[src/rtl/ws2812b_pkg.sv]
// rtl/ws2812b_pkg.sv - shared pixel type, constants and serializer state
package ws2812b_pkg;

    localparam int BITS_PER_PIXEL = 24;

    typedef struct packed {
        logic [7:0] g;
        logic [7:0] r;
        logic [7:0] b;
    } pixel_t;

    typedef enum logic {
        SER_EMPTY = 1'b0,
        SER_SHIFT = 1'b1
    } ser_state_t;

endpackage

[src/rtl/ws2812b_pixel_feeder_if.sv]
// rtl/ws2812b_pixel_feeder_if.sv - pixel handshake and bit stream bundle
interface ws2812b_pixel_feeder_if;
    import ws2812b_pkg::*;

    logic   pix_valid;
    pixel_t pix_data;
    logic   pix_ready;
    logic   bit_valid;
    logic   bit_data;
    logic   frame_last;
    logic   bit_take;

    modport master (
        output pix_valid, pix_data, bit_take,
        input  pix_ready, bit_valid, bit_data, frame_last
    );

    modport slave (
        input  pix_valid, pix_data, bit_take,
        output pix_ready, bit_valid, bit_data, frame_last
    );

endinterface

[src/rtl/ws2812b_pixel_fifo.sv]
// rtl/ws2812b_pixel_fifo.sv - pixel FIFO with wrap-bit pointers
module ws2812b_pixel_fifo
    import ws2812b_pkg::*;
#(
    parameter int DEPTH = 4
) (
    input  logic   clk,
    input  logic   res,
    input  logic   push,
    input  pixel_t push_data,
    input  logic   pop,
    output pixel_t pop_data,
    output logic   full,
    output logic   empty
);

    localparam int AW = $clog2(DEPTH);

    logic [AW:0] wr_ptr;
    logic [AW:0] rd_ptr;
    pixel_t      mem [DEPTH];

    assign full     = (wr_ptr[AW] != rd_ptr[AW]) && (wr_ptr[AW-1:0] == rd_ptr[AW-1:0]);
    assign empty    = (wr_ptr == rd_ptr);
    assign pop_data = mem[rd_ptr[AW-1:0]];

    // Pointer update; a push into a full FIFO and a pop from an empty one are dropped
    always_ff @(posedge clk or negedge res) begin
        if (!res) begin
            wr_ptr <= '0;
            rd_ptr <= '0;
        end else begin
            if (push && !full) begin
                wr_ptr <= wr_ptr + 1'b1;
            end
            if (pop && !empty) begin
                rd_ptr <= rd_ptr + 1'b1;
            end
        end
    end

    // Storage array; contents are don't-care while the slot is unoccupied
    always_ff @(posedge clk) begin
        if (push && !full) begin
            mem[wr_ptr[AW-1:0]] <= push_data;
        end
    end

endmodule

[src/rtl/ws2812b_pixel_feeder.sv]
// rtl/ws2812b_pixel_feeder.sv - buffers GRB pixels and serializes them MSB-first per frame
module ws2812b_pixel_feeder
    import ws2812b_pkg::*;
#(
    parameter int NUM_LEDS   = 1,
    parameter int FIFO_DEPTH = 4
) (
    input  logic                    clk,
    input  logic                    res,
    ws2812b_pixel_feeder_if.slave   px,
    output logic                    frame_done,
    output logic                    underrun
);

    localparam int            PW       = (NUM_LEDS > 1) ? $clog2(NUM_LEDS) : 1;
    localparam logic [PW-1:0] LAST_PIX = PW'(NUM_LEDS - 1);
    localparam logic [4:0]    LAST_BIT = 5'(BITS_PER_PIXEL - 1);

    ser_state_t    state, state_nx;
    logic [23:0]   shift_q, shift_nx;
    logic [4:0]    bit_cnt, bit_cnt_nx;
    logic [PW-1:0] pix_cnt, pix_cnt_nx;
    logic          frame_done_nx, underrun_nx;
    logic          fifo_pop, fifo_full, fifo_empty;
    pixel_t        fifo_data;
    logic          last_bit;

    ws2812b_pixel_fifo #(
        .DEPTH (FIFO_DEPTH)
    ) u_fifo (
        .clk       (clk),
        .res       (res),
        .push      (px.pix_valid),
        .push_data (px.pix_data),
        .pop       (fifo_pop),
        .pop_data  (fifo_data),
        .full      (fifo_full),
        .empty     (fifo_empty)
    );

    assign last_bit      = (state == SER_SHIFT) && (bit_cnt == LAST_BIT);
    assign px.pix_ready  = !fifo_full;
    assign px.bit_valid  = (state == SER_SHIFT);
    assign px.bit_data   = (state == SER_SHIFT) && shift_q[23];
    assign px.frame_last = last_bit && (pix_cnt == LAST_PIX);

    // Serializer next state: load from FIFO, shift on take, reload with no bubble at pixel end
    always_comb begin
        state_nx      = state;
        shift_nx      = shift_q;
        bit_cnt_nx    = bit_cnt;
        pix_cnt_nx    = pix_cnt;
        fifo_pop      = 1'b0;
        frame_done_nx = 1'b0;
        underrun_nx   = 1'b0;
        case (state)
            SER_EMPTY: begin
                if (!fifo_empty) begin
                    fifo_pop   = 1'b1;
                    shift_nx   = fifo_data;
                    bit_cnt_nx = '0;
                    state_nx   = SER_SHIFT;
                end
            end
            SER_SHIFT: begin
                if (px.bit_take) begin
                    if (!last_bit) begin
                        shift_nx   = {shift_q[22:0], 1'b0};
                        bit_cnt_nx = bit_cnt + 5'd1;
                    end else begin
                        pix_cnt_nx    = (pix_cnt == LAST_PIX) ? '0 : pix_cnt + 1'b1;
                        frame_done_nx = (pix_cnt == LAST_PIX);
                        if (!fifo_empty) begin
                            fifo_pop   = 1'b1;
                            shift_nx   = fifo_data;
                            bit_cnt_nx = '0;
                        end else begin
                            state_nx    = SER_EMPTY;
                            underrun_nx = (pix_cnt != LAST_PIX);
                        end
                    end
                end
            end
            default: state_nx = SER_EMPTY;
        endcase
    end

    // Serializer, position counters and status pulses
    always_ff @(posedge clk or negedge res) begin
        if (!res) begin
            state      <= SER_EMPTY;
            shift_q    <= '0;
            bit_cnt    <= '0;
            pix_cnt    <= '0;
            frame_done <= 1'b0;
            underrun   <= 1'b0;
        end else begin
            state      <= state_nx;
            shift_q    <= shift_nx;
            bit_cnt    <= bit_cnt_nx;
            pix_cnt    <= pix_cnt_nx;
            frame_done <= frame_done_nx;
            underrun   <= underrun_nx;
        end
    end

endmodule
[src/flat_wrapper.sv]
// flat-port wrapper written by rule: the top's interface ports become plain ports
module ws2812b_pixel_feeder_flat import ws2812b_pkg::*;
#(
    parameter int NUM_LEDS   = 1,
    parameter int FIFO_DEPTH = 4
)
  (clk, res, frame_done, underrun, px_pix_valid, px_pix_data, px_bit_take, px_pix_ready, px_bit_valid, px_bit_data, px_frame_last);
  ws2812b_pixel_feeder_if px_i ();
  input  logic clk;
  input  logic res;
  output logic frame_done;
  output logic underrun;
  input wire logic [$bits(px_i.pix_valid)-1:0] px_pix_valid;
  input wire logic [$bits(px_i.pix_data)-1:0] px_pix_data;
  input wire logic [$bits(px_i.bit_take)-1:0] px_bit_take;
  output wire logic [$bits(px_i.pix_ready)-1:0] px_pix_ready;
  output wire logic [$bits(px_i.bit_valid)-1:0] px_bit_valid;
  output wire logic [$bits(px_i.bit_data)-1:0] px_bit_data;
  output wire logic [$bits(px_i.frame_last)-1:0] px_frame_last;
  assign px_i.pix_valid = px_pix_valid;
  assign px_i.pix_data = px_pix_data;
  assign px_i.bit_take = px_bit_take;
  assign px_pix_ready = px_i.pix_ready;
  assign px_bit_valid = px_i.bit_valid;
  assign px_bit_data = px_i.bit_data;
  assign px_frame_last = px_i.frame_last;
  ws2812b_pixel_feeder #(.NUM_LEDS(NUM_LEDS), .FIFO_DEPTH(FIFO_DEPTH)) u_core (.clk(clk), .res(res), .px(px_i), .frame_done(frame_done), .underrun(underrun));
endmodule
[config.mk]
export PLATFORM = asap7
export DESIGN_NAME = ws2812b_pixel_feeder_flat
export DESIGN_NICKNAME = d
export VERILOG_FILES = /design/src/rtl/ws2812b_pkg.sv /design/src/rtl/ws2812b_pixel_feeder_if.sv /design/src/rtl/ws2812b_pixel_fifo.sv /design/src/rtl/ws2812b_pixel_feeder.sv /design/src/flat_wrapper.sv
export SDC_FILE = /design/constraint.sdc
export NUM_CORES = 1
export LEC_CHECK = 0
export ABC_AREA = 0
export BUFFER_PORTS_ARGS = -buffer_cell BUFx2_ASAP7_75t_R
export CORE_MARGIN = 1
export CORE_UTILIZATION = 50
export CORNER = BC
export CTS_BUF_LIST = BUFx8_ASAP7_75t_R
export DETAILED_ROUTE_END_ITERATION = 10
export PLACE_DENSITY_LB_ADDON = 0.25
export SYNTH_ARGS = -nofsm -noshare
export SYNTH_HDL_FRONTEND = slang
export SYNTH_SLANG_ARGS = --single-unit
[constraint.sdc]
# times in ps, capacitances in fF
create_clock -name clk -period 280 [get_ports clk]
set_clock_uncertainty 5 [all_clocks]
set_input_delay 56 -clock clk [delete_from_list [all_inputs] [get_ports clk]]
set_output_delay 56 -clock clk [all_outputs]
set_load 1 [all_outputs]
# Yosys cells after proc, flatten, opt, wreduce, memory -nomap -nowiden
# Memories as Yosys holds them, arrays and structs flattened.
# Index checks and enable logic that the tools add are counted.
[op_classes] add_sub_neg=4 n_mul=0 div_mod_pow=0 n_lt_le_gt_ge=0 eq_ne=5 shifts=0 muxes=25 n_bitwise=2 n_reduce_logical=9
[op_table] op="24-bit 2-to-1 mux" n=3
[op_table] op="24-bit case mux with 2 select lines" n=1
[op_table] op="1-bit 2-to-1 mux" n=15
[op_table] op="5-bit 2-to-1 mux" n=3
[op_table] op="5-bit case mux with 2 select lines" n=1
[op_table] op="3-bit by 1-bit adder with 3-bit output, second input constant" n=2
[op_table] op="1-bit logical AND" n=6
[op_table] op="5-bit by 1-bit adder with 5-bit output, second input constant" n=1
[op_table] op="5-bit == test, second input constant" n=1
[op_table] op="1-bit case mux with 2 select lines" n=2
[op_table] op="3-bit == test" n=1
[op_table] op="3-bit AND reduction" n=1
[op_table] op="2-bit == test" n=1
[op_table] op="1-bit zero test" n=2
[op_table] op="2-bit != test, second input constant" n=1
[op_table] op="1-bit inverter" n=2
[op_table] op="1-bit adder, second input constant" n=1
[op_table] op="1-bit != test" n=1
[totals] ff_bits=39 latchBits=0 ramBits=96 mem_bits_ro=0 input_bits=28 output_inout_bits=6 word_cells=54 memories=1
[mem_list] name="u_core.u_fifo.mem" depth=4 width=24 read_ports=1 rd_clocked_by_memory_dff=0 write_ports=1 line="ws2812b_pixel_fifo.sv:21" text="pixel_t mem [DEPTH];"

# Logic depth before layout (Yosys ltp)
# Gate-level depths: netlist (run 1).
[depth] word_depth=6 mapped_depth=8 mapped_depth_nobuf=4

# Hierarchy
# A second synthesis (run 1) with hierarchy kept.
[unflattened] hier_cells=732 area_unflattened_um2=96.038
[modules_own_cells] module="ws2812b_pixel_fifo" n_inst=1 cells_each=568 area_per_inst_um2=70.203 seq_area_each_um2=30.268
[modules_own_cells] module="ws2812b_pixel_feeder" n_inst=1 cells_each=164 area_per_inst_um2=25.836 seq_area_each_um2=11.751

# Worst setup path after synthesis (run 1)
# Ideal clock, no wire load.
[synth_path] path_type="register -> register" start="reg u_core.u_fifo.rd_ptr[1]" end="mem u_core.u_fifo.mem[2][5] (netlist bit)" setup_ps=15.0 t_arrival_ps=186.9 slack_ps=73.0 path_stages_with_launch=8 n_path_buf=3 path_cell_list="DFFASRHQNx1 > XOR2x1 > OA31x2 > BUFx6f > BUFx6f > BUFx3 > AND3x1 > AO21x2"
[synth_via] elab_chain_len=6
[synth_lines] item="from (decl)" line="ws2812b_pixel_fifo.sv:20" text="logic [AW:0] rd_ptr;"
[synth_lines] item="from (signal assigned)" line="ws2812b_pixel_fifo.sv:37" text="rd_ptr <= rd_ptr + 1'b1;"
[synth_lines] item="2-bit == test" line="ws2812b_pixel_fifo.sv:23" text="assign full = (wr_ptr[AW] != rd_ptr[AW]) && (wr_ptr[AW-1:0] == rd_ptr[AW-1:0]);"
[synth_lines] item="1-bit logical AND" line="ws2812b_pixel_fifo.sv:23"
[synth_lines] item="1-bit zero test" line="ws2812b_pixel_fifo.sv:44" text="if (push && !full) begin"
[synth_lines] item="1-bit logical AND" line="ws2812b_pixel_fifo.sv:44"
[synth_lines] item="1-bit 2-to-1 mux" line="ws2812b_pixel_fifo.sv:44"
[synth_lines] item="1-bit 2-to-1 mux (implied by the code)" line="ws2812b_pixel_fifo.sv:45" text="mem[wr_ptr[AW-1:0]] <= push_data;"
[synth_lines] item="to (decl)" line="ws2812b_pixel_fifo.sv:21"
# Every way passes these cells.

# Worst setup path after layout (run 1)
[layout_path] start="reg u_core.u_fifo.wr_ptr[0]" end="mem u_core.u_fifo.mem[3][12] (netlist bit)"
[layout_via] elab_chain_len=6
[layout_lines] item="from (decl)" line="ws2812b_pixel_fifo.sv:19" text="logic [AW:0] wr_ptr;"
[layout_lines] item="from (signal assigned)" line="ws2812b_pixel_fifo.sv:34" text="wr_ptr <= wr_ptr + 1'b1;"
[layout_lines] item="2-bit == test" line="ws2812b_pixel_fifo.sv:23"
[layout_lines] item="1-bit logical AND" line="ws2812b_pixel_fifo.sv:23"
[layout_lines] item="1-bit zero test" line="ws2812b_pixel_fifo.sv:44"
[layout_lines] item="1-bit logical AND" line="ws2812b_pixel_fifo.sv:44"
[layout_lines] item="1-bit 2-to-1 mux" line="ws2812b_pixel_fifo.sv:44"
[layout_lines] item="1-bit 2-to-1 mux (implied by the code)" line="ws2812b_pixel_fifo.sv:45"
# Several ways; a longest one is shown, not always the timed one.

==> results of run 1 <==
[power by group]
group	internal [mW]	switching (mW)	leakage [nW]
clock network	0.381	0.277	3.88
registers	1.29	0.247	19.0
logic	0.770	0.921	35.5
[registers in the layout, summed over array words and instances (netlist names)]
| register | count |
|---|---|
| u_core.u_fifo.rd_ptr | 3 |
| u_core.u_fifo.mem | 96 |
| u_core.bit_cnt | 5 |
| u_core.px.bit_valid | 1 |
| u_core.frame_done | 1 |
| u_core.shift_q | 24 |
| u_core.u_fifo.wr_ptr | 3 |
[metal layers]
metal | up-vias | wire (µm) | share of wire, % | global-route usage (%)
M7 | - | 0 | 0 | 0
M6 | 0 | 0 | 0 | 0
M5 | 0 | 41 | 2.1 | 2.24
M4 | 39 | 221 | 11 | 2.39
M3 | 415 | 957 | 49 | 18.4
M2 | 3706 | 745 | 38 | 22.5
M1 | 2558 | - | - | -
[metrics by stage]
stage | worst slack (ps) | hold WS (ps) | util (%)
CTS | 44.3 | 16.3 | 55.2
finish | 41.2 | 17.8 | 55.2
floorplan | 73.0 | 29.3 | -
global placement | 51.6 | 30.2 | 52.8
global route | 32.7 | 17.2 | 55.2
detailed placement | 45.4 | 30.4 | 52.8
[worst max path at each step]
stage | start | endpoint | slack [ps] | cells after the start
2_1_floorplan | u_core.u_fifo.rd_ptr[1] | u_core.u_fifo.mem[2][5] | 73 | 7
3_3_place_gp | u_core.u_fifo.wr_ptr[1] | u_core.u_fifo.wr_ptr[2] | 52 | 6
3_5_place_dp | u_core.u_fifo.wr_ptr[0] | u_core.u_fifo.mem[2][18] | 45 | 5
4_1_cts | u_core.px.bit_valid | px_frame_last | 44 | 3
5_1_grt | u_core.u_fifo.wr_ptr[0] | u_core.u_fifo.mem[1][15] | 33 | 5
6_report | u_core.u_fifo.wr_ptr[0] | u_core.u_fifo.mem[3][12] | 41 | 5
[critical path, delay by kind of cell, from the launching register on]
| family | cells | cell delay [ps] |
|---|---|---|
| xor gates and xnor gates | 1 | 29 |
| AOI/OAI and AO/OA | 2 | 56 |
| DFF | 1 | 56 |
| and+or+nand+nor | 1 | 31 |
| buffers and inverters | 1 | 30 |
[cells by family after synthesis]
family | count (synthesis) | share of synthesized area, %
other cells | 2 | 0.0894
flops | 133 | 42.9
simple gates | 197 | 17.9
buf+inv | 189 | 11.6
xor+xnor | 10 | 1.67
compound gates | 207 | 25.8
[synth_stat cells (all sizes together), types with 4 or more instances]
library cell,instances
INV,128
NAND2,101
DFFHQN,96
AND3,73
OA211,70
BUF,61
AO21,50
OAI22,48
DFFASRHQN,37
AO221,22
OR3,7
XNOR2,7
OA21,5
AND2,4
[area by class of cell]
cell class                      count  area (µm²)  share of cell area [%]
Multi-Input combinational cell    414        44.4                    42.0
Inverter                          128        5.61                    5.30
Sequential cell                   133        42.0                    39.7
Clock inverter                      9       0.598                   0.565
Tie cell                           38        1.66                    1.57
Timing Repair Buffer               53        4.52                    4.27
Clock buffer                       23        4.02                    3.80
Tap cell                          102        2.97                    2.81
[cells in the final DEF (no fill, tap or decap), types with 2 or more instances in the layout]
master,synthesis,final
BUFx2_ASAP7_75t_R,47,32
INVx2_ASAP7_75t_R,1,4
XNOR2x2_ASAP7_75t_R,7,7
AND4x1_ASAP7_75t_R,3,3
AO21x1_ASAP7_75t_R,45,45
INVx3_ASAP7_75t_R,0,4
DFFHQNx1_ASAP7_75t_R,96,96
BUFx6f_ASAP7_75t_R,6,6
OAI22x1_ASAP7_75t_R,48,48
DFFASRHQNx1_ASAP7_75t_R,37,37
OR3x1_ASAP7_75t_R,6,6
OA31x2_ASAP7_75t_R,3,3
OR2x2_ASAP7_75t_R,2,2
INVx1_ASAP7_75t_R,127,128
BUFx8_ASAP7_75t_R,0,23
TIEHIx1_ASAP7_75t_R,1,37
XOR2x1_ASAP7_75t_R,2,2
NOR3x1_ASAP7_75t_R,2,2
NOR2x1_ASAP7_75t_R,3,3
AO221x1_ASAP7_75t_R,22,22
OA211x2_ASAP7_75t_R,70,70
BUFx3_ASAP7_75t_R,2,15
AO21x2_ASAP7_75t_R,5,5
AND2x2_ASAP7_75t_R,4,4
OAI21x1_ASAP7_75t_R,3,3
AOI21x1_ASAP7_75t_R,2,2
OA21x2_ASAP7_75t_R,5,5
NAND2x1_ASAP7_75t_R,100,100
AND3x1_ASAP7_75t_R,73,73
==> results.rst, run 1 <==
.. list-table::
   :header-rows: 1

   * - Metric
     - Value
   * - Total number of nets in the final design
     - 813
   * - Number of cells in the design after placement
     - 868
   * - Final Total Pwr
     - 3.88 mW
   * - Number of global-route vias before repair
     - 6,183
   * - Worst Setup Path Type
     - reg -> reg
   * - Die height
     - 16.0 µm
   * - Number of instances resized during post-cts repair
     - 0
   * - Final Setup Violations
     - 0
   * - Cell-by-cell trace of the critical path
     - XOR2x1 -> OA31x2 -> NAND2x2 -> BUFx6f -> OAI22x1
   * - I/O pin total
     - 34
   * - Final setup TNS
     - 0 ps
   * - CTS Sinks
     - 133
   * - Core box area
     - 192 µm²
   * - Power Dens Cells
     - 36,700 nW/µm²
   * - Worst Hold Path Cells
     - 3
   * - Count of input and output buffers
     - 32
   * - Critical Path RT
     - 308 ps
   * - Share of synthesized registers carrying an async set or reset
     - 27.8%
   * - Kind of capture point of the worst setup path
     - flip-flop
   * - Clock slew at the register clock pins of the worst setup and hold paths
     - 12 ps
   * - Top flip-flop cell by instance count after synthesis
     - DFFHQNx1_ASAP7_75t_R
   * - # H-tree levels
     - 4
   * - DRC Markers
     - 0
   * - Number of DRC violations after detailed-routing iteration 0
     - 173
   * - Chip Width
     - 16.0 µm
   * - Last weighted congestion value of the routability-driven placer
     - 0.534
   * - Hold WC Path Type
     - in -> reg
   * - Average detailed-routed wire length per instance
     - 2.18 µm
   * - Number of rows created at floorplan
     - 51
   * - RSZ-0062 raised after global routing
     - false
   * - Slew at the pin closest to its max-slew limit
     - 131 ps
   * - Max_slew headroom
     - 58.9%
   * - Critical Path Max Stage Delay
     - 56 ps
   * - Start point of the worst min-delay path
     - px_pix_data[21]
   * - Average size of a mapped cell
     - 0.133 µm²
   * - Synthesized area
     - 97.9 µm²
   * - Area Growth Syn to Fin
     - 8.10%
   * - Global-route wire length before repair
     - 3070 µm
   * - DRT Wirelength
     - 1970 µm
   * - Cts-stage hold buffer count
     - 0
   * - Max Fanout on Critical Path
     - 19
   * - Cells after synthesis
     - 738
   * - Fill cells
     - 972
   * - Area fraction of the dominant cell type after synthesis
     - 28.6%
   * - Total grt overflow
     - 0
   * - Max Buffers Root-to-Sink
     - 2
   * - IR Drop Worst-Case VDD
     - 11.1 mV
   * - Top cells by area, synth
     - DFFHQNx1_ASAP7_75t_R, DFFASRHQNx1_ASAP7_75t_R, NAND2x1_ASAP7_75t_R
   * - Leakage power total
     - 58.4 nW
   * - Highest Clock Rate
     - 4190 MHz
   * - Startpoint type of the worst setup path
     - flip-flop
   * - Library cell with the largest summed area after synthesis
     - DFFHQNx1_ASAP7_75t_R
   * - Total via count in the routed design
     - 6,718
   * - Starting density of the core
     - 51.0%
   * - Worst skew pair latency
     - 48 ps
   * - Count of warnings emitted by yosys
     - 1
   * - Non-filler instance count after layout
     - 900
   * - Number of routed nets with antenna violations
     - 0
   * - Count of cells along the worst register-to-register path
     - 5
   * - Pin count of the biggest net entering global routing
     - 99
   * - TritonCTS clock tree
     - done
   * - All-layer global routing usage
     - 9.34%
   * - End of the worst hold path
     - u_core.u_fifo.mem[3][21]
   * - Share of the yosys chip area belonging to registers
     - 42.9%
   * - Number of post-CTS setup repair buffers
     - 0
   * - Share of final-layout standard cells stronger than drive strength 1
     - 23.4%
   * - Register bit total from synthesis
     - 133
   * - TritonCTS Buffers
     - 17
   * - FF-to-FF setup slack
     - 41 ps
   * - Final design instance area without fill
     - 106 µm²
   * - Number of diodes
     - 0
   * - Share of the clock period used by the worst path
     - 85.3%
   * - Number of different library cells in the post-synthesis netlist
     - 39
   * - Final period demand of the worst path
     - 239 ps
   * - 1st-pass router iterations
     - 4
   * - Data arrival time of the worst path
     - 267 ps
   * - Root cell of the clock tree
     - BUFx8_ASAP7_75t_R
   * - Max stage delay cell, worst path
     - DFFASRHQNx1_ASAP7_75t_R
   * - Final HPWL from detailed placement
     - 1230 µm
   * - Startpoint of the lowest-slack register-to-register path
     - u_core.u_fifo.wr_ptr[0]
   * - Overall die area
     - 256 µm²
   * - Max-cap violations
     - 0
   * - Status
     - finished clean
   * - Post-DR vias/cell
     - 7.46
   * - Max Transition Viols Final
     - 0
   * - Instance area at placement
     - 101 µm²
   * - Worst reg2reg path endpoint
     - u_core.u_fifo.mem[3][12]
   * - Final hold violations
     - 0
No activity file was read; power rests on OpenSTA's default activity.
==> run 2: changes to the inputs <==
--- a/config.mk
+++ b/config.mk
@@ -7,8 +7,10 @@
 export LEC_CHECK = 0
 export ABC_AREA = 0
 export BUFFER_PORTS_ARGS = -buffer_cell BUFx2_ASAP7_75t_R
+export CELL_PAD_IN_SITES_DETAIL_PLACEMENT = 1
+export CELL_PAD_IN_SITES_GLOBAL_PLACEMENT = 2
 export CORE_MARGIN = 1
-export CORE_UTILIZATION = 50
+export CORE_UTILIZATION = 43
 export CORNER = BC
 export CTS_BUF_LIST = BUFx8_ASAP7_75t_R
 export DETAILED_ROUTE_END_ITERATION = 10
==> results.rst, run 2 (synthesis results as in run 1) <==
.. list-table::
   :header-rows: 1

   * - Metric
     - Value
   * - Hold WC Path Type
     - in -> reg
   * - Max Transition Viols Final
     - 0 (unchanged)
   * - Number of global-route vias before repair
     - 6,352 (+2.7%)
   * - Count of input and output buffers
     - 32 (unchanged)
   * - TritonCTS Buffers
     - 17 (unchanged)
   * - Flip-flop count of the largest register, all copies and words added
     - 96 (unchanged)
   * - Power Dens Cells
     - 36,500 nW/µm² (-0.45%)
   * - Final HPWL from detailed placement
     - 1390 µm (+13%)
   * - DRC Markers
     - 0 (unchanged)
   * - IR Drop Worst-Case VDD
     - 7.13 mV (-36%)
   * - Die height
     - 17.1 µm (+6.9%)
   * - Slew at the pin closest to its max-slew limit
     - 153 ps (+21.1 ps)
   * - Most common cell after layout, fill and taps aside
     - INVx1_ASAP7_75t_R
   * - Non-filler instance count after layout
     - 911 (+1.2%)
   * - Final setup TNS
     - 0 ps (unchanged)
   * - Start point of the worst min-delay path
     - px_pix_data[21]
   * - Worst Hold Path Cells
     - 3 (unchanged)
   * - Share of final-layout standard cells stronger than drive strength 1
     - 23.6% (+0.16 points)
   * - Hold slack final
     - 18.1 ps (+0.301 ps)
   * - Worst reg2reg path endpoint
     - u_core.u_fifo.mem[3][13]
   * - Worst Setup Path Type
     - reg -> reg
   * - Starting density of the core
     - 43.9% (-7.1 points)
   * - M4 WL
     - 131 µm (-41%)
   * - Count of cells along the worst register-to-register path
     - 5 (unchanged)
   * - Leakage power total
     - 58.5 nW (+0.26%)
   * - # H-tree levels
     - 4 (unchanged)
   * - Total M3 wirelength after detailed routing
     - 1060 µm (+11%)
   * - Layer carrying the most global-route usage
     - M2
   * - Most used cells in the layout excluding fill and tap cells
     - INVx1_ASAP7_75t_R, NAND2x1_ASAP7_75t_R, DFFHQNx1_ASAP7_75t_R, AND3x1_ASAP7_75t_R, OA211x2_ASAP7_75t_R
   * - RSZ-0062 raised after global routing
     - false
   * - Total grt overflow
     - 0 (unchanged)
   * - Worst skew pair latency
     - 48 ps (about the same)
   * - Cts-stage hold buffer count
     - 0 (unchanged)
   * - Root cell of the clock tree
     - BUFx8_ASAP7_75t_R
   * - Average detailed-routed wire length per instance
     - 2.34 µm (+7.1%)
   * - Data arrival time of the worst path
     - 282 ps (+15 ps)
   * - Fill cells
     - 1,461 (+50%)
   * - Max_slew headroom
     - 52.3% (-6.6 points)
   * - 1st-pass router iterations
     - 4 (unchanged)
   * - Global routing M4 resource utilization
     - 1.99% (-0.40 points)
   * - M3 Track Usage GR
     - 18.6% (+0.20 points)
   * - M2 Resource Use GR
     - 22.1% (-0.34 points)
   * - Number of routed nets with antenna violations
     - 0 (unchanged)
   * - Max-cap violations
     - 0 (unchanged)
   * - CTS Sinks
     - 133 (unchanged)
   * - DRT Wirelength
     - 2130 µm (+8.4%)
   * - I/O pin total
     - 34 (unchanged)
   * - Clock slew at the register clock pins of the worst setup and hold paths
     - 14 ps (+2 ps)
   * - Share of the clock period used by the worst path
     - 90.4% (+5.1 points)
   * - Critical Path RT
     - 309 ps (about the same)
   * - All-layer global routing usage
     - 9.20% (-0.14 points)
   * - Number of post-CTS setup repair buffers
     - 0 (unchanged)
   * - Startpoint type of the worst setup path
     - flip-flop
   * - Wire length on M2
     - 904 µm (+21%)
   * - Number of DRC violations after detailed-routing iteration 0
     - 197 (+14%)
   * - Chip Width
     - 17.1 µm (+6.9%)
   * - Total via count in the routed design
     - 6,717 (-0.015%)
   * - Number of rows created at floorplan
     - 55 (+7.8%)
   * - Core box area
     - 223 µm² (+16%)
   * - Startpoint of the lowest-slack register-to-register path
     - u_core.u_fifo.wr_ptr[0]
   * - Post-DR vias/cell
     - 7.37 (-1.2%)
   * - TritonCTS clock tree
     - done
   * - Number of cells in the design after placement
     - 879 (+1.3%)
   * - Last weighted congestion value of the routability-driven placer
     - 0.534 (about the same)
   * - Number of diodes
     - 0 (unchanged)
   * - Share of the core filled with cells
     - 47.6% (-7.5 points)
   * - Number of instances resized during post-cts repair
     - 0 (unchanged)
   * - Pin count of the biggest net entering global routing
     - 99 (unchanged)
   * - Global-route wire length before repair
     - 3320 µm (+7.9%)
   * - Highest Clock Rate
     - 3950 MHz (-5.6%)
   * - Overall die area
     - 292 µm² (+14%)
   * - Area Growth Syn to Fin
     - 8.43%
   * - Total number of nets in the final design
     - 816 (+0.37%)
   * - Max Fanout on Critical Path
     - 19 (unchanged)
   * - Status
     - finished clean
   * - Kind of capture point of the worst setup path
     - flip-flop
   * - FF-to-FF setup slack
     - 27 ps (-14 ps)
   * - Final period demand of the worst path
     - 253 ps (+14.3 ps)
   * - Final Setup Violations
     - 0 (unchanged)
   * - Max Buffers Root-to-Sink
     - 2 (unchanged)
   * - Final hold violations
     - 0 (unchanged)
   * - End of the worst hold path
     - u_core.u_fifo.mem[3][21]
==> run 2: how the worst max path moves through the flow <==
stage	startpoint	to	slack, ps	depth (start not counted)
after floorplan	u_core.u_fifo.rd_ptr[1]	u_core.u_fifo.mem[2][5]	73	7
after global placement	u_core.u_fifo.wr_ptr[0]	u_core.u_fifo.mem[3][14]	42	5
after detailed placement	u_core.u_fifo.wr_ptr[0]	u_core.u_fifo.mem[3][15]	35	5
after CTS	u_core.u_fifo.wr_ptr[0]	u_core.u_fifo.mem[3][15]	30	5
after global routing	u_core.u_fifo.wr_ptr[0]	u_core.u_fifo.mem[1][8]	20	5
final	u_core.u_fifo.wr_ptr[0]	u_core.u_fifo.mem[3][13]	27	5
==> run 2: critical path, stage by stage (launching register included) <==
cell and delay, ps:
DFFASRHQNx1_ASAP7_75t_R 56, XOR2x1_ASAP7_75t_R 29, OA31x2_ASAP7_75t_R 49, NAND2x2_ASAP7_75t_R 41
BUFx6f_ASAP7_75t_R 32, OAI22x1_ASAP7_75t_R 16
==> run 2: power breakdown <==
part,internal (mW),switching (mW)
clock,0.352,0.282
combinational,0.780,0.931
sequential,1.29,0.246
total,2.42,1.46
==> run 2: final cells by class <==
type	count	area, µm²	area share (%)
multi-input combinational	414	44.4	41.8
sequential	133	42.0	39.6
inverter	128	5.61	5.29
timing repair buffer	56	4.84	4.56
clock buffer	21	3.67	3.46
tap	110	3.21	3.02
tie	38	1.66	1.57
clock inverter	11	0.714	0.673
==> run 2: routing by layer <==
layer | share of wire, % | vias to the layer above
M7 | 0 | -
M6 | 0 | 0
M5 | 1.7 | 0
M4 | 6.1 | 36
M3 | 50 | 289
M2 | 42 | 3827
M1 | - | 2565
==> run 2: through the flow <==
step	power, mW	setup WS (ps)	instance area (µm²)
2_1_floorplan	3.09	73.0	99.5
3_3_place_gp	3.23	42.1	102
3_5_place_dp	3.26	35.0	102
4_1_cts	3.89	30.0	106
5_1_grt	4.02	20.4	106
6_report	3.88	26.9	106
==> run 3: changes to the inputs <==
--- a/config.mk
+++ b/config.mk
@@ -14,7 +14,8 @@
 export CORNER = BC
 export CTS_BUF_LIST = BUFx8_ASAP7_75t_R
 export DETAILED_ROUTE_END_ITERATION = 10
-export PLACE_DENSITY_LB_ADDON = 0.25
+export GPL_ROUTABILITY_DRIVEN = 0
+export PLACE_DENSITY_LB_ADDON = 0.1
 export SYNTH_ARGS = -nofsm -noshare
 export SYNTH_HDL_FRONTEND = slang
 export SYNTH_SLANG_ARGS = --single-unit
==> results.rst, run 3 (synthesis results as in run 1) <==
.. list-table::
   :header-rows: 1

   * - Metric
     - Value
   * - Status
     - finished clean
   * - DRC Markers
     - 0 (unchanged)
   * - Max Fanout on Critical Path
     - 98 (+79)
   * - Global-route wire length before repair
     - 3410 µm (+2.7%)
   * - TritonCTS Buffers
     - 17 (unchanged)
   * - Highest Clock Rate
     - 4070 MHz (+3.0%)
   * - Hold slack final
     - 19.0 ps (+0.893 ps)
   * - Number of rows created at floorplan
     - 55 (unchanged)
   * - Core box area
     - 223 µm² (unchanged)
   * - Area occupied by multi-input gates
     - 44.4 µm² (unchanged)
   * - Clock slew at the register clock pins of the worst setup and hold paths
     - 12 ps (-2 ps)
   * - CTS Sinks
     - 133 (unchanged)
   * - Critical Path RT
     - 307 ps (about the same)
   * - Starting density of the core
     - 43.9% (unchanged)
   * - Final period demand of the worst path
     - 246 ps (-7.43 ps)
   * - Max-cap violations
     - 0 (unchanged)
   * - Max_slew headroom
     - 44.8% (-7.5 points)
   * - All-layer global routing usage
     - 9.48% (+0.29 points)
   * - Count of input and output buffers
     - 32 (unchanged)
   * - Final hold violations
     - 0 (unchanged)
   * - FF-to-FF setup slack
     - 34 ps (+7 ps)
   * - Final setup TNS
     - 0 ps (unchanged)
   * - Die height
     - 17.1 µm (unchanged)
   * - Pin count of the biggest net entering global routing
     - 99 (unchanged)
   * - Worst Setup Path Type
     - reg -> reg
   * - Flip-flop count of the largest register, all copies and words added
     - 96 (unchanged)
   * - TritonCTS clock tree
     - done
   * - Data arrival time of the worst path
     - 273 ps (-9 ps)
   * - Final Setup Violations
     - 0 (unchanged)
   * - Total number of nets in the final design
     - 812 (-0.49%)
   * - Max Transition Viols Final
     - 0 (unchanged)
   * - Kind of capture point of the worst setup path
     - flip-flop
   * - Number of DRC violations after detailed-routing iteration 0
     - 196 (-0.51%)
   * - Total grt overflow
     - 0 (unchanged)
   * - Share of the clock period used by the worst path
     - 87.7% (-2.7 points)
   * - Overall die area
     - 292 µm² (unchanged)
   * - Post-DR vias/cell
     - 7.41 (+0.56%)
   * - Power Dens Cells
     - 36,700 nW/µm² (+0.31%)
   * - Area Growth Syn to Fin
     - 7.91%
   * - Number of instances resized during post-cts repair
     - 0 (unchanged)
   * - DRT Wirelength
     - 2200 µm (+3.2%)
   * - Number of post-CTS setup repair buffers
     - 0 (unchanged)
   * - Most used cells in the layout excluding fill and tap cells
     - INVx1_ASAP7_75t_R, NAND2x1_ASAP7_75t_R, DFFHQNx1_ASAP7_75t_R, AND3x1_ASAP7_75t_R, OA211x2_ASAP7_75t_R
   * - IR Drop Worst-Case VDD
     - 12.2 mV (+71%)
   * - Most common cell after layout, fill and taps aside
     - INVx1_ASAP7_75t_R
   * - Final Total Pwr
     - 3.87 mW (-0.17%)
   * - Cts-stage hold buffer count
     - 0 (unchanged)
   * - Hold WC Path Type
     - in -> reg
   * - Number of routed nets with antenna violations
     - 0 (unchanged)
   * - 1st-pass router iterations
     - 4 (unchanged)
   * - Slew at the pin closest to its max-slew limit
     - 177 ps (+24.0 ps)
   * - Max Buffers Root-to-Sink
     - 2 (unchanged)
   * - Leakage power total
     - 57.9 nW (-1.0%)
   * - Number of diodes
     - 0 (unchanged)
   * - Average detailed-routed wire length per instance
     - 2.43 µm (+3.7%)
   * - I/O pin total
     - 34 (unchanged)
   * - Final HPWL from detailed placement
     - 1380 µm (-0.37%)
   * - Share of final-layout standard cells stronger than drive strength 1
     - 23.1% (-0.51 points)
   * - Startpoint type of the worst setup path
     - flip-flop
   * - Worst skew pair latency
     - 48 ps (about the same)
   * - Number of global-route vias before repair
     - 6,399 (+0.74%)
   * - Chip Width
     - 17.1 µm (unchanged)
   * - RSZ-0062 raised after global routing
     - false
   * - Total via count in the routed design
     - 6,725 (+0.12%)
   * - # H-tree levels
     - 4 (unchanged)
   * - Root cell of the clock tree
     - BUFx8_ASAP7_75t_R
   * - Area used by sequential logic in the layout
     - 42.0 µm² (unchanged)
   * - Fill cells
     - 1,481 (+1.4%)
-- run 3: changes by cell type in the layout (fill, tap and decap cells not counted), sizes merged --
cell / previous run / this run
BUF: 77 / 73
-- run 3: per-layer routing --
| layer | vias up | routed length [µm] | global-route usage, % |
|---|---|---|---|
| M1 | 2558 | - | - |
| M2 | 3876 | 951 | 22.5 |
| M4 | 36 | 118 | 2.07 |
| M5 | 0 | 37 | 1.89 |
| M3 | 255 | 1090 | 19.6 |
| M7 | - | 0 | 0 |
| M6 | 0 | 0 | 0 |
-- run 3: final timing paths --
kind / from / to / depth (start not counted)
worst min-delay path: px_pix_data[21] / u_core.u_fifo.mem[3][21] / 3
max in group asynchronous: res / u_core.shift_q[19] / 1
worst min register to register: u_core.u_fifo.mem[1][7] / u_core.u_fifo.mem[1][7] / 1
worst max register to register: u_core.u_fifo.rd_ptr[0] / u_core.shift_q[6] / 5
min in group asynchronous: res / u_core.frame_done / 1
worst max-delay path: u_core.u_fifo.rd_ptr[0] / u_core.shift_q[6] / 5
-- run 3: worst max-delay path, stage by stage, from the launching register on --
cell and delay (ps):
DFFASRHQNx1_ASAP7_75t_R 50, BUFx6f_ASAP7_75t_R 33, NAND2x1_ASAP7_75t_R 32, OA211x2_ASAP7_75t_R 23, OA211x2_ASAP7_75t_R 20, AO221x1_ASAP7_75t_R 20
-- run 3: final cells by class --
| class | instances | share of cell area (%) |
|---|---|---|
| Timing Repair Buffer | 52 | 4.09 |
| Tie cell | 38 | 1.57 |
| Clock inverter | 11 | 0.690 |
| Clock buffer | 21 | 3.48 |
| Inverter | 128 | 5.31 |
| Tap cell | 110 | 3.04 |
| Multi-Input combinational cell | 414 | 42.0 |
| Sequential cell | 133 | 39.8 |
-- run 3: where the power goes --
| group | switching, mW | internal [mW] | total, mW |
|---|---|---|---|
| sequential | 0.246 | 1.29 | 1.53 |
| clock | 0.283 | 0.353 | 0.635 |
| combinational | 0.932 | 0.771 | 1.70 |
| total | 1.46 | 2.41 | 3.87 |
-- run 3: through the flow --
step,instances,instance area (µm²),utilization [%],setup WS [ps]
after floorplan,774,99.5,-,73.0
after global placement,875,101,45.4,44.5
after detailed placement,875,101,45.4,39.2
after CTS,907,106,47.4,39.4
after global routing,907,106,47.4,33.6
final,907,106,47.4,34.3
